$ cat src/rtl/axi3_nto1_arbiter.sv
// rtl/axi3_nto1_arbiter.sv - N-master to 1-slave AXI3 arbiter.
// Independent read/write arbiters with one outstanding burst per direction.
module axi3_nto1_arbiter #(
  parameter int NUM_MASTERS = 2,
  parameter int ID_W        = 4,
  parameter int ADDR_W      = 32,
  parameter int DATA_W      = 32,
  parameter int RR_MODE     = 1,
  localparam int STRB_W     = DATA_W / 8,
  localparam int AX_W       = ID_W + ADDR_W + 8 + 3 + 2 + 2 + 4 + 3,
  localparam int R_W        = ID_W + DATA_W + 3,
  localparam int W_W        = ID_W + DATA_W + STRB_W + 1,
  localparam int B_W        = ID_W + 2
) (
  input  logic                        clk,
  input  logic                        rst,
  input  logic [NUM_MASTERS*AX_W-1:0] s_ar_pl,
  input  logic [NUM_MASTERS-1:0]      s_arvalid,
  output logic [NUM_MASTERS-1:0]      s_arready,
  output logic [R_W-1:0]              s_r_pl,
  output logic [NUM_MASTERS-1:0]      s_rvalid,
  input  logic [NUM_MASTERS-1:0]      s_rready,
  input  logic [NUM_MASTERS*AX_W-1:0] s_aw_pl,
  input  logic [NUM_MASTERS-1:0]      s_awvalid,
  output logic [NUM_MASTERS-1:0]      s_awready,
  input  logic [NUM_MASTERS*W_W-1:0]  s_w_pl,
  input  logic [NUM_MASTERS-1:0]      s_wvalid,
  output logic [NUM_MASTERS-1:0]      s_wready,
  output logic [B_W-1:0]              s_b_pl,
  output logic [NUM_MASTERS-1:0]      s_bvalid,
  input  logic [NUM_MASTERS-1:0]      s_bready,
  output logic [AX_W-1:0]             m_ar_pl,
  output logic                        m_arvalid,
  input  logic                        m_arready,
  input  logic [R_W-1:0]              m_r_pl,
  input  logic                        m_rvalid,
  output logic                        m_rready,
  output logic [AX_W-1:0]             m_aw_pl,
  output logic                        m_awvalid,
  input  logic                        m_awready,
  output logic [W_W-1:0]              m_w_pl,
  output logic                        m_wvalid,
  input  logic                        m_wready,
  input  logic [B_W-1:0]              m_b_pl,
  input  logic                        m_bvalid,
  output logic                        m_bready
);

  localparam int GW = (NUM_MASTERS > 1) ? $clog2(NUM_MASTERS) : 1;

  typedef enum logic [1:0] {R_IDLE, R_ADDR, R_DATA} rstate_e;
  typedef enum logic [1:0] {W_IDLE, W_ADDR, W_DATA, W_RESP} wstate_e;

  rstate_e         rstate_q, rstate_d;
  wstate_e         wstate_q, wstate_d;
  logic [GW-1:0]   rgrant_q, rgrant_d, rptr_q, rptr_d;
  logic [GW-1:0]   wgrant_q, wgrant_d, wptr_q, wptr_d;

  // Pass 1 takes the first requester at or above ptr; pass 2 covers the wrap.
  function automatic logic [GW-1:0] arb(input logic [NUM_MASTERS-1:0] req,
                                        input logic [GW-1:0] ptr);
    logic [GW-1:0] g;
    logic          found;
    g     = '0;
    found = 1'b0;
    for (int i = 0; i < NUM_MASTERS; i++) begin
      if (!found && req[i] && (RR_MODE == 0 || GW'(i) >= ptr)) begin
        g     = GW'(i);
        found = 1'b1;
      end
    end
    for (int i = 0; i < NUM_MASTERS; i++) begin
      if (!found && req[i]) begin
        g     = GW'(i);
        found = 1'b1;
      end
    end
    return g;
  endfunction

  function automatic logic [GW-1:0] nxt(input logic [GW-1:0] g);
    return (g == GW'(NUM_MASTERS - 1)) ? '0 : g + GW'(1);
  endfunction

  always_ff @(posedge clk or negedge rst) begin
    if (!rst) begin
      rstate_q <= R_IDLE;
      wstate_q <= W_IDLE;
      rgrant_q <= '0;
      wgrant_q <= '0;
      rptr_q   <= '0;
      wptr_q   <= '0;
    end else begin
      rstate_q <= rstate_d;
      wstate_q <= wstate_d;
      rgrant_q <= rgrant_d;
      wgrant_q <= wgrant_d;
      rptr_q   <= rptr_d;
      wptr_q   <= wptr_d;
    end
  end

  always_comb begin
    rstate_d  = rstate_q;
    rgrant_d  = rgrant_q;
    rptr_d    = rptr_q;
    m_arvalid = 1'b0;
    m_ar_pl   = '0;
    s_arready = '0;
    s_rvalid  = '0;
    s_r_pl    = '0;
    m_rready  = 1'b0;
    case (rstate_q)
      R_IDLE: begin
        if (|s_arvalid) begin
          rgrant_d = arb(s_arvalid, rptr_q);
          rstate_d = R_ADDR;
        end
      end
      R_ADDR: begin
        m_arvalid = 1'b1;
        for (int i = 0; i < NUM_MASTERS; i++) begin
          if (rgrant_q == GW'(i)) begin
            m_ar_pl      = s_ar_pl[i*AX_W +: AX_W];
            s_arready[i] = m_arready;
          end
        end
        if (m_arready) rstate_d = R_DATA;
      end
      R_DATA: begin
        s_r_pl = m_r_pl;
        for (int i = 0; i < NUM_MASTERS; i++) begin
          if (rgrant_q == GW'(i)) begin
            s_rvalid[i] = m_rvalid;
            m_rready    = s_rready[i];
            if (m_rvalid && s_rready[i] && m_r_pl[0]) begin
              rstate_d = R_IDLE;
              if (RR_MODE != 0) rptr_d = nxt(rgrant_q);
            end
          end
        end
      end
      default: rstate_d = R_IDLE;
    endcase
  end

  // W beats are only forwarded from W_DATA, i.e. strictly after the AW handshake.
  always_comb begin
    wstate_d  = wstate_q;
    wgrant_d  = wgrant_q;
    wptr_d    = wptr_q;
    m_awvalid = 1'b0;
    m_aw_pl   = '0;
    s_awready = '0;
    m_wvalid  = 1'b0;
    m_w_pl    = '0;
    s_wready  = '0;
    s_bvalid  = '0;
    s_b_pl    = '0;
    m_bready  = 1'b0;
    case (wstate_q)
      W_IDLE: begin
        if (|s_awvalid) begin
          wgrant_d = arb(s_awvalid, wptr_q);
          wstate_d = W_ADDR;
        end
      end
      W_ADDR: begin
        m_awvalid = 1'b1;
        for (int i = 0; i < NUM_MASTERS; i++) begin
          if (wgrant_q == GW'(i)) begin
            m_aw_pl      = s_aw_pl[i*AX_W +: AX_W];
            s_awready[i] = m_awready;
          end
        end
        if (m_awready) wstate_d = W_DATA;
      end
      W_DATA: begin
        for (int i = 0; i < NUM_MASTERS; i++) begin
          if (wgrant_q == GW'(i)) begin
            m_w_pl      = s_w_pl[i*W_W +: W_W];
            m_wvalid    = s_wvalid[i];
            s_wready[i] = m_wready;
            if (s_wvalid[i] && m_wready && s_w_pl[i*W_W]) wstate_d = W_RESP;
          end
        end
      end
      W_RESP: begin
        s_b_pl = m_b_pl;
        for (int i = 0; i < NUM_MASTERS; i++) begin
          if (wgrant_q == GW'(i)) begin
            s_bvalid[i] = m_bvalid;
            m_bready    = s_bready[i];
            if (m_bvalid && s_bready[i]) begin
              wstate_d = W_IDLE;
              if (RR_MODE != 0) wptr_d = nxt(wgrant_q);
            end
          end
        end
      end
      default: wstate_d = W_IDLE;
    endcase
  end

endmodule
$ cat config.mk
export PLATFORM = ihp-sg13g2
export DESIGN_NAME = axi3_nto1_arbiter
export DESIGN_NICKNAME = d
export VERILOG_FILES = /design/src/rtl/axi3_nto1_arbiter.sv
export SDC_FILE = /design/constraint.sdc
export NUM_CORES = 1
export LEC_CHECK = 0
export BUFFER_PORTS_ARGS = -buffer_cell sg13g2_buf_2
export CAP_MARGIN = 15
export CORE_AREA = 24 24 179 182
export CTS_BUF_LIST = sg13g2_buf_4
export CTS_CLUSTER_SIZE = 8
export DETAILED_ROUTE_END_ITERATION = 16
export DIE_AREA = 0 0 203 206
export PLACE_DENSITY = 0.69
export SETUP_SLACK_MARGIN = 0.2
export SLEW_MARGIN = 20
export SYNTH_ARGS = -nofsm -noshare
export SYNTH_HDL_FRONTEND = slang
export SYNTH_SLANG_ARGS = --single-unit
$ cat constraint.sdc
create_clock -name clk -period 0.8 [get_ports clk]
set_input_delay 0.08 -clock clk [delete_from_list [all_inputs] [get_ports clk]]
set_output_delay 0.08 -clock clk [all_outputs]
set_load 0.03 [all_outputs]
### Yosys cells after proc, flatten, opt, wreduce, memory -nomap -nowiden

Index checks and enable logic that the tools add are counted.
W data, S select, Z words.

* flip-flop bits (word level): 8
* output and inout port bits: 217
* word-level logic and storage cells: 132

* $add $sub $neg: 2
* $lt $le $gt $ge: 2
* eq/ne operators: 9
* muxes and demuxes: 81
* reduce and logical (&&, ||, !) cells: 32

Operator list (count)
* $mux W58: 4
* $mux W41: 2
* $mux W1: 50
* $mux W2: 21
* $mux W39: 1
* $logic_and A1 B1 Y1: 18
* $ne A2 B2 Y1 const B: 4
* $pmux W2 S4: 1
* $reduce_and A2 Y1: 4
* $eq A2 B2 Y1 const B: 3
* $logic_not A1 Y1: 6
* $mux W6: 1
* $pmux W2 S3: 1
* $eq A2 B1 Y1 const B: 2
* $logic_not A2 Y1: 2
* $reduce_or A2 Y1: 2
* $add A1 B1 Y1 const B: 2
* $ge A1 B1 Y1 const A: 2

### Longest topological paths before layout

Gate-level depths: netlist (run 1).

* depth after elaboration: 18
* mapped depth: 6

### Least setup slack after synthesis (run 1)

OpenSTA, ideal clock, no wires.

* path type: register to output
* start point: reg wstate_q[0]
* end point: out s_awready[0]
* arrival: 826 ps
* path slack: -106 ps
* stages on the path, launching flop included: 6
* buffers on the path: 3
* cell sequence: dfrbpq_1 -> buf_16 -> nand2_1 -> buf_4 -> buf_4 -> nor3_1

* longest elaborated chain between the ends: 2

RTL lines
* start: declaration: line 55 `wstate_e wstate_q, wstate_d;`
* start signal: assignment: line 95 `wstate_q <= wstate_d;`
* $eq A2 B1 Y1: line 161 `case (wstate_q)`
* $mux W2: line 161
* end: declaration: line 25 `output logic [NUM_MASTERS-1:0] s_awready,`

No other way between the ends.

### Worst setup path in the final report (run 1)

* start point: reg wgrant_q
* end point: out m_aw_pl[21]

* longest elaborated chain between the ends: 2

RTL lines
* start: declaration: line 57 `logic [GW-1:0] wgrant_q, wgrant_d, wptr_q, wptr_d;`
* start signal: assignment: line 97 `wgrant_q <= wgrant_d;`
* $mux W58: line 171 `if (wgrant_q == GW'(i)) begin`
* $mux W58: line 161
* end: declaration: line 38 `output logic [AX_W-1:0] m_aw_pl,`

No other way between the ends.

==> results of run 1 <==
[layout make-up]
type / instances / area (µm²)
clock inverters: 1 / 5.44
repair buffers: 766 / 12400
flip-flops and latches: 8 / 403
fillers: 785 / 4840
inverters: 12 / 120
clock buffers: 3 / 43.5
multi-input cells: 571 / 6150
[worst max path at each step]
stage / start / endpoint / slack, ns / depth (start not counted)
global placement: wgrant_q / m_aw_pl[56] / -0.06 / 6
floorplan: wstate_q[0] / s_awready[0] / 0.05 / 5
CTS: rstate_q[1] / m_ar_pl[38] / -0.24 / 5
detailed placement: wgrant_q / m_aw_pl[56] / -0.1 / 6
finish: wgrant_q / m_aw_pl[21] / -0.29 / 6
global route: wgrant_q / m_aw_pl[21] / -0.34 / 6
[registers in the layout, summed over array words and instances, names as in the netlist]
| name | cells |
|---|---|
| wstate_q | 2 |
| rgrant_q | 1 |
| rstate_q | 2 |
| rptr_q | 1 |
| wptr_q | 1 |
| wgrant_q | 1 |
[layer usage]
layer / up-vias / track usage / share of wire
Metal2: 4032 / 0.369 / 0.53
Metal1: 3524 / - / -
Metal5: - / 0.00140 / 0.0020
Metal4: 4 / 0.00766 / 0.082
Metal3: 578 / 0.213 / 0.38
[metrics by stage]
stage          cell area, µm²  hold WS (ns)  instances
4_1_cts                 16200        0.0518       1345
3_5_place_dp            13500         0.236       1327
3_3_place_gp            13500         0.249       1327
6_report                19100        0.0727       1361
5_1_grt                 19100        0.0698       1361
2_1_floorplan            7270         0.159        653
[worst max-delay path, delay by kind of cell, from the launching register on]
family,cells,cell delay [ns]
compound gates,1,0.11
flops,1,0.24
simple gates,1,0.10
buf+inv,4,0.38
[what timing repair did]
item,in CTS,in global routing
pin swaps,89,88
setup buffers,14,16
hold endpoints to repair,0,0
resized for setup,357,366
setup endpoints to repair,224,225
gates cloned,0,0
[Yosys cell counts]
master    count
o21ai_1       3
buf_1         7
nand2_1     321
buf_16        1
nand3b_1      1
dfrbpq_1      8
buf_2        25
nand4_1       3
or2_2         1
or2_1         1
mux2_1        2
a21oi_1     161
nand3_1       2
nand2b_1      2
buf_8         7
and3_1        1
nor2b_1       3
a22oi_1       4
and2_1       49
a21o_1        1
inv_4         1
nor2b_2       1
a221oi_1      1
nor3_1        6
inv_1        10
buf_4        22
inv_8         1
nor2_1        8
[power by group through the flow]
stage	Combinational [mW]	Clock [mW]	Sequential [mW]
finish	27.1	0.242	0.959
global route	28.0	0.267	0.977
CTS	20.4	0.252	0.938
detailed placement	16.1	0	0.909
global placement	16.0	0	0.899
floorplan	10.1	0	0.866
[cells by family (layout without fill, tap and decap cells)]
logic type,count (synthesis),after routing,synth area share
mux,2,2,0.00613
buf+inv,74,782,0.151
compound gates,170,170,0.263
flops,8,8,0.0662
simple gates,399,399,0.514
==> reports/qor.csv, run 1 <==
metric,value,unit
clock.fmax,915,MHz
power.density,1480,nW/µm²
fp.coreArea,24000,µm²
initial_utilization,0.247,
clk_pin_slew,0.04,ns
reg2reg_slack,-0.17,ns
drc_errors,0,
synthDistinctLibCells,28,
drtIter0Drc,760,
grt_usage,0.143,
crit_path_max_fanout,8,
grt_max_degree,9,
worstSetupPathType,reg2out,
synth_top_area_share,0.394,
p_int,15.8,mW
path_cells,buf_8 > buf_8 > buf_2 > nand2_1 > a21oi_2 > buf_8,
dr.pass1.iters,5,
crit_path_frequent_cell,buf_8,
wl_metal3,21600,µm
finalSetupTns,-44.99,ns
required,0.72,ns
cap_violations,0,
setup_ws,-0.293,ns
peakVddDrop,22.6,mV
drive_above_1_share,0.802,
dr_wl_metal4,4620,µm
synth_top_area_cell,nand2_1,
cp_slowest_cell,dfrbpq_2,
rsz0062_at_grt,true,
wl_per_cell,41.3,µm
io_buffer_count,592,
syn-num-nets,1029,
holdPathStages,2,
row_count,41,
drv_fanout,0,
period_share,1.37,
grt_remaining_overflow,0,
gp_congestion,0.664,
finClkSkew,0.000117,ns
nets,1738,
pwr-share-comb,0.958,
antenna_cells,0,
wirelength_metal2,29900,µm
synth_cells,653,
crit_arrival,1.01,ns
violations,setup timing,
status,"finished, violations left",
htree_levels,1,
worst_path_largest_cell_delay,0.24,ns
first_global_vias,7183,
wl,56200,µm
numCtsBuffers,3,
insertion_delay,0.16,ns
worstMarginPinSlew,0.141,ns
utilization,0.798,
min_path_type,in2reg,
pwr-share-clk,0.009,
grt_pass1_wl,64200,µm
cts_sinks,8,
max_slew_margin,0.944,
cts_root_buffer,buf_4,
min_period,1.09,ns
antenna_found_initial,0,
ant_nets,0,
drv_slew,0,
worst_r2r_endpoint,wstate_q[0],
total_power,28.3,mW
cts_buffer_depth,2,
well_tap_count,0,
die-width,203,µm
num_vias,8138,
holdPathEnd,rgrant_q,
io_pins,593,
hold_path.startpoint,s_arvalid[0],
drt-vias-per-instance,5.98,
area_growth,223,%
cts_hold_buf,0,
die_y,206,µm
die_area,41800,µm²
final_common_cell,buf_2,
p_seq_frac,0.034,
setup_viol,222,
hpwl,39400,µm
critPathCaptureType,output port,
start_kind,flip-flop,
cts_tree,done,
dp_slack,-0.0967,ns
ys_ff_latch,8,
worstReg2RegStart,wgrant_q,
p_leak,662,nW
avgSynthCellArea,9.06,µm²
power_switching,12.6,mW
synth_area_leaders,"nand2_1 (39%), a21oi_1 (25%), and2_1 (7.5%)",
worst-r2r-cell-count,6,
report.final.hold_viol_count,0,
final_cell_mix,"buf_2 (399), buf_8 (270), nand2_1 (190)",
ys_warn_count,1,
yosysSeqAreaShare,0.0662,
netlist_area,5920,µm²
swShare,0.443,
No activity file was read; power rests on OpenSTA's default activity.
==> run 2, diff against run 1 <==
--- a/config.mk
+++ b/config.mk
@@ -6,7 +6,7 @@
 export NUM_CORES = 1
 export LEC_CHECK = 0
 export BUFFER_PORTS_ARGS = -buffer_cell sg13g2_buf_2
-export CAP_MARGIN = 15
+export CAP_MARGIN = 20
 export CORE_AREA = 24 24 179 182
 export CTS_BUF_LIST = sg13g2_buf_4
 export CTS_CLUSTER_SIZE = 8
==> constraint.sdc (replaced) <==
create_clock -name clk -period 0.8 [get_ports clk]
set_input_delay 0.16 -clock clk [delete_from_list [all_inputs] [get_ports clk]]
set_output_delay 0.16 -clock clk [all_outputs]
set_load 0.03 [all_outputs]
==> reports/qor.csv, run 2 (synthesis gave the netlist of run 1 again) <==
metric,value,unit,change
grt_max_degree,9,,unchanged
drtIter0Drc,616,,was 760
required,0.64,ns,was 0.72 ns
die_y,206,µm,unchanged
worstMarginPinSlew,0.145,ns,was 0.141 ns
drv_slew,0,,unchanged
min_period,1.13,ns,was 1.09 ns
dpl_cell_area,13500,µm²,about the same
initial_utilization,0.247,,unchanged
antenna_cells,0,,unchanged
dp_slack,-0.188,ns,was -0.0967 ns
cts_buffer_depth,2,,unchanged
num_vias,7789,,"was 8,138"
finClkSkew,0.000160,ns,was 0.000117 ns
die-width,203,µm,unchanged
utilization,0.754,,was 0.798
p_leak,677,nW,was 662 nW
dr_wl_metal4,4170,µm,was 4620 µm
final_area,18100,µm²,"was 19,100 µm²"
grt_pass1_wl,65200,µm,"was 64,200 µm"
power.density,1460,nW/µm²,was 1480 nW/µm²
wl_per_cell,38.2,µm,was 41.3 µm
crit_path_max_fanout,8,,unchanged
dr.pass1.iters,5,,unchanged
drive_above_1_share,0.793,,was 0.802
htree_levels,1,,unchanged
crit_arrival,0.97,ns,was 1.01 ns
cap_violations,0,,unchanged
drv_fanout,0,,unchanged
critPathCaptureType,output port,,unchanged
row_count,41,,unchanged
grt_remaining_overflow,0,,unchanged
well_tap_count,0,,unchanged
status,"finished, violations left",,unchanged
numCtsBuffers,3,,unchanged
cts_sinks,8,,unchanged
insertion_delay,0.16,ns,about the same
clk_pin_slew,0.04,ns,about the same
first_global_vias,7423,,"was 7,183"
wirelength_metal2,27600,µm,"was 29,900 µm"
ant_nets,0,,unchanged
cts_tree,done,,unchanged
placed_cells,1319,,"was 1,327"
area_growth,205,%,was 223%
report.final.hold_viol_count,0,,unchanged
max_slew_margin,0.942,,was 0.944
clock.fmax,888,MHz,was 915 MHz
grt_usage,0.144,,was 0.143
violations,setup timing,,unchanged
io_buffer_count,592,,unchanged
total_power,26.4,mW,was 28.3 mW
period_share,1.41,,was 1.37
min_path_type,in2reg,,unchanged
io_pins,593,,unchanged
drt-vias-per-instance,5.72,,was 5.98
gp_congestion,0.651,,was 0.664
cts_hold_buf,0,,unchanged
stdcell_count,1362,,"was 1,361"
die_area,41800,µm²,unchanged
final_cell_mix,"buf_2 (441), buf_8 (224), nand2_1 (198)",,"was buf_2 (399), buf_8 (270), nand2_1 (190)"
fp.coreArea,24000,µm²,unchanged
setup_ws,-0.327,ns,was -0.293 ns
peakVddDrop,57.7,mV,was 22.6 mV
final_common_cell,buf_2,,unchanged
cts_root_buffer,buf_4,,unchanged
wl,52000,µm,"was 56,200 µm"
wl_metal3,20300,µm,"was 21,600 µm"
start_kind,flip-flop,,unchanged
hpwl,38800,µm,"was 39,400 µm"
nets,1739,,"was 1,738"
setup_viol,223,,was 222
drc_errors,0,,unchanged
top_regs,"rstate_q x2, wstate_q x2",,unchanged
rsz0062_at_grt,true,,unchanged
antenna_found_initial,0,,unchanged
worstSetupPathType,reg2out,,unchanged
-- run 2: changes by cell type in the layout (fill, tap and decap cells not counted), moves of 2 or more --
| cell | delta |
|---|---|
| buf_1 | +2 |
| buf_16 | -12 |
| buf_2 | +42 |
| buf_4 | +15 |
| buf_8 | -46 |
| nand2_1 | +8 |
| nand2_2 | -8 |
-- run 2: final timing paths --
kind	start	to	slack [ns]	cells after the start
min	s_awvalid[0]	wgrant_q	0.14	2
max in group asynchronous	rst	rstate_q[0]	0.52	1
max	wgrant_q	m_aw_pl[24]	-0.33	7
min in group asynchronous	rst	wgrant_q	0.26	1
min reg2reg	wptr_q	wptr_q	0.31	2
max reg2reg	rstate_q[1]	rptr_q	-0.15	6
-- run 2: area by class of cell --
type                    count  area [µm²]
clock buffers               3        43.5
clock inverters             1        5.44
fillers                   918        5890
inverters                  12         129
multi-input cells         571        6100
flip-flops and latches      8         403
repair buffers            767       11400
-- run 2: report_power, final --
group,internal [mW],total (mW),switching [mW]
clock,0.141,0.236,0.0952
sequential,0.796,0.948,0.152
combinational,13.5,25.2,11.7
-- run 2: critical path, stage by stage (launching register included) --
cell and delay [ns]:
dfrbpq_2 0.20, buf_8 0.09, inv_16 0.04, buf_8 0.09
buf_8 0.08, nand2_2 0.07, a21oi_2 0.12, buf_8 0.11
-- run 2: metal layers --
layer   track usage  vias up  share of wire
Metal1            -     3518              -
Metal2        0.375     3799           0.53
Metal3        0.209      472           0.39
Metal4       0.0157        0          0.080
Metal5            0        -              0
-- run 2: timing repair --
| item | CTS | global route |
|---|---|---|
| setup buffers | 20 | 19 |
| pin swaps | 66 | 77 |
| resized for setup | 443 | 162 |
| setup endpoints to repair | 224 | 225 |
-- run 2: per-stage QoR --
step	hold WS [ns]	setup TNS [ns]
finish	0.143	-58.35
global route	0.141	-71.23
CTS	0.132	-58.98
detailed placement	0.294	-25.23
global placement	0.296	-22.82
floorplan	0.239	-2.38
==> run 3, diff against run 2 <==
--- a/config.mk
+++ b/config.mk
@@ -5,14 +5,13 @@
 export SDC_FILE = /design/constraint.sdc
 export NUM_CORES = 1
 export LEC_CHECK = 0
-export BUFFER_PORTS_ARGS = -buffer_cell sg13g2_buf_2
 export CAP_MARGIN = 20
-export CORE_AREA = 24 24 179 182
+export CORE_AREA = 24 24 178 181
 export CTS_BUF_LIST = sg13g2_buf_4
 export CTS_CLUSTER_SIZE = 8
 export DETAILED_ROUTE_END_ITERATION = 16
-export DIE_AREA = 0 0 203 206
-export PLACE_DENSITY = 0.69
+export DIE_AREA = 0 0 202 205
+export DONT_BUFFER_PORTS = 1
 export SETUP_SLACK_MARGIN = 0.2
 export SLEW_MARGIN = 20
 export SYNTH_ARGS = -nofsm -noshare
==> reports/qor.csv, run 3 (synthesis gave the netlist of run 1 again) <==
metric,value,unit,change
die_area,41400,µm²,"was 41,800 µm²"
nets,1200,,"was 1,739"
area_growth,108,%,was 205%
min_period,1.17,ns,was 1.13 ns
peakVddDrop,35.5,mV,was 57.7 mV
hold_path.startpoint,s_arvalid[0],,was s_awvalid[0]
grt_max_degree,9,,unchanged
wl_per_cell,48.2,µm,was 38.2 µm
fillers,1205,,was 918
cts_hold_buf,0,,unchanged
setup_viol,225,,was 223
grt_use_metal2,0.294,,was 0.375
worstMarginPinSlew,0.195,ns,was 0.145 ns
required,0.83,ns,was 0.64 ns
grt_remaining_overflow,0,,unchanged
grt_util_metal3,0.175,,was 0.209
crit_path_frequent_cell,buf_1,,was buf_8
finClkSkew,0.000144,ns,was 0.000160 ns
io_pins,593,,unchanged
dp_slack,-0.408,ns,was -0.188 ns
final_cell_mix,"nand2_1 (206), a21oi_2 (159), nand2_2 (115)",,"was buf_2 (441), buf_8 (224), nand2_1 (198)"
cp_slowest_cell,dfrbpq_2,,unchanged
worstReg2RegStart,wstate_q[1],,was rstate_q[1]
insertion_delay,0.17,ns,was 0.16 ns
wirelength_metal2,20800,µm,"was 27,600 µm"
worstSetupPathType,reg2reg,,was reg2out
cts_sinks,8,,unchanged
min_path_type,in2reg,,unchanged
critPathCaptureType,flip-flop,,was output port
crit_path_max_fanout,3,,was 8
num_vias,5441,,"was 7,789"
die-width,202,µm,was 203 µm
setup_ws,-0.370,ns,was -0.327 ns
ant_nets,0,,unchanged
initial_utilization,0.255,,was 0.247
row_count,40,,was 41
grt_pass1_wl,51100,µm,"was 65,200 µm"
clk_pin_slew,0.04,ns,about the same
crit_arrival,1.20,ns,was 0.97 ns
status,"finished, violations left",,unchanged
grt_usage,0.115,,was 0.144
fp.coreArea,23200,µm²,"was 24,000 µm²"
use_metal4,0.00350,,was 0.0157
drtIter0Drc,449,,was 616
max_slew_margin,0.922,,was 0.942
cap_violations,0,,unchanged
first_global_vias,5207,,"was 7,423"
worst_path_largest_cell_delay,0.20,ns,about the same
wl,39700,µm,"was 52,000 µm"
final_common_cell,nand2_1,,was buf_2
period_share,1.46,,was 1.41
hpwl,32700,µm,"was 38,800 µm"
top_usage_layer,Metal2,,unchanged
drt-vias-per-instance,6.61,,was 5.72
die_y,205,µm,was 206 µm
report.final.hold_viol_count,0,,unchanged
rsz0062_at_grt,true,,unchanged
antenna_cells,0,,unchanged
cts_buffer_depth,2,,unchanged
drc_errors,0,,unchanged
violations,setup timing,,unchanged
cts_root_buffer,buf_4,,unchanged
timing.critical_path.from,wstate_q[1],,was wgrant_q
numCtsBuffers,3,,unchanged
cts_tree,done,,unchanged
io_buffer_count,0,,was 592
dr_wl_metal4,2520,µm,was 4170 µm
p_leak,871,nW,was 677 nW
path_cells,inv_2 > buf_1 > buf_1 > buf_1 > buf_1 > buf_1 > buf_1 > buf_1 > buf_1 > buf_1 > buf_1 > a221oi_1,,was buf_8 > inv_16 > buf_8 > buf_8 > nand2_2 > a21oi_2 > buf_8
htree_levels,1,,unchanged
clock.fmax,854,MHz,was 888 MHz
antenna_found_initial,0,,unchanged
dr.pass1.iters,5,,unchanged
drive_above_1_share,0.651,,was 0.793
drv_fanout,0,,unchanged
gp_congestion,0.722,,was 0.651
start_kind,flip-flop,,unchanged
power.density,1890,nW/µm²,was 1460 nW/µm²
drv_slew,0,,unchanged
utilization,0.529,,was 0.754
top_regs,"rstate_q x2, wstate_q x2",,unchanged
wl_metal3,16300,µm,"was 20,300 µm"
well_tap_count,0,,unchanged
==> run 3: changes by cell type in the layout (fill, tap and decap cells not counted), moves of 6 or more <==
| cell | change |
|---|---|
| buf_8 | -114 |
| buf_2 | -423 |
| buf_1 | -6 |
| nand2_2 | -8 |
| buf_16 | +25 |
| buf_4 | -21 |
| nand2_1 | +8 |
==> run 3: area by class of cell <==
class,instances,area [µm²],share of cell area
Multi-Input combinational cell,571,6060,0.494
Timing Repair Buffer,228,5640,0.459
Sequential cell,8,401,0.0326
Inverter,12,134,0.0109
Clock buffer,3,43.5,0.00354
Clock inverter,1,5.44,0.000443
==> run 3: worst paths after layout <==
path | to | slack [ns] | depth (start not counted)
max reg2reg | wstate_q[0] | -0.37 | 12
min in group asynchronous | wstate_q[0] | 0.09 | 0
max in group asynchronous | rgrant_q | 0.69 | 0
min reg2reg | rptr_q | 0.31 | 2
max | wstate_q[0] | -0.37 | 12
min | rgrant_q | 0.08 | 1
==> run 3: power breakdown <==
part           switching (mW)  internal [mW]
Sequential              0.109          0.790
Combinational            10.7           11.4
Clock                   0.111          0.141
Total                    10.9           12.3
==> run 3: routing by layer <==
metal   part of all wire  up-vias
Metal2              0.52     2689
Metal5            0.0028        -
Metal1                 -     2449
Metal3              0.41      299
Metal4             0.063        4
==> run 3: worst max-delay path: cells and delay by family (launching register included) <==
family | cells | cell delay (ns)
DFF | 1 | 0.20
AOI/OAI and AO/OA | 1 | 0.12
buffers and inverters | 11 | 0.70
==> run 3: timing repair <==
item / in CTS / in global routing
pin swaps: 125 / 50
setup buffers: 41 / 13
gates resized for setup: 261 / 100
endpoints found under the setup margin: 224 / 225
==> run 3: stage by stage <==
step | TNS (ns) | area [µm²] | cells | power [mW] | hold WS [ns]
floorplan | -2.38 | 7270 | 653 | 10.9 | 0.239
global placement | -14.79 | 8630 | 763 | 14.6 | 0.251
detailed placement | -21.08 | 8640 | 765 | 14.8 | 0.246
CTS | -58.22 | 11300 | 810 | 20.7 | 0.0605
global route | -74.08 | 12300 | 823 | 24.2 | 0.0644
finish | -61.27 | 12300 | 823 | 23.2 | 0.0753
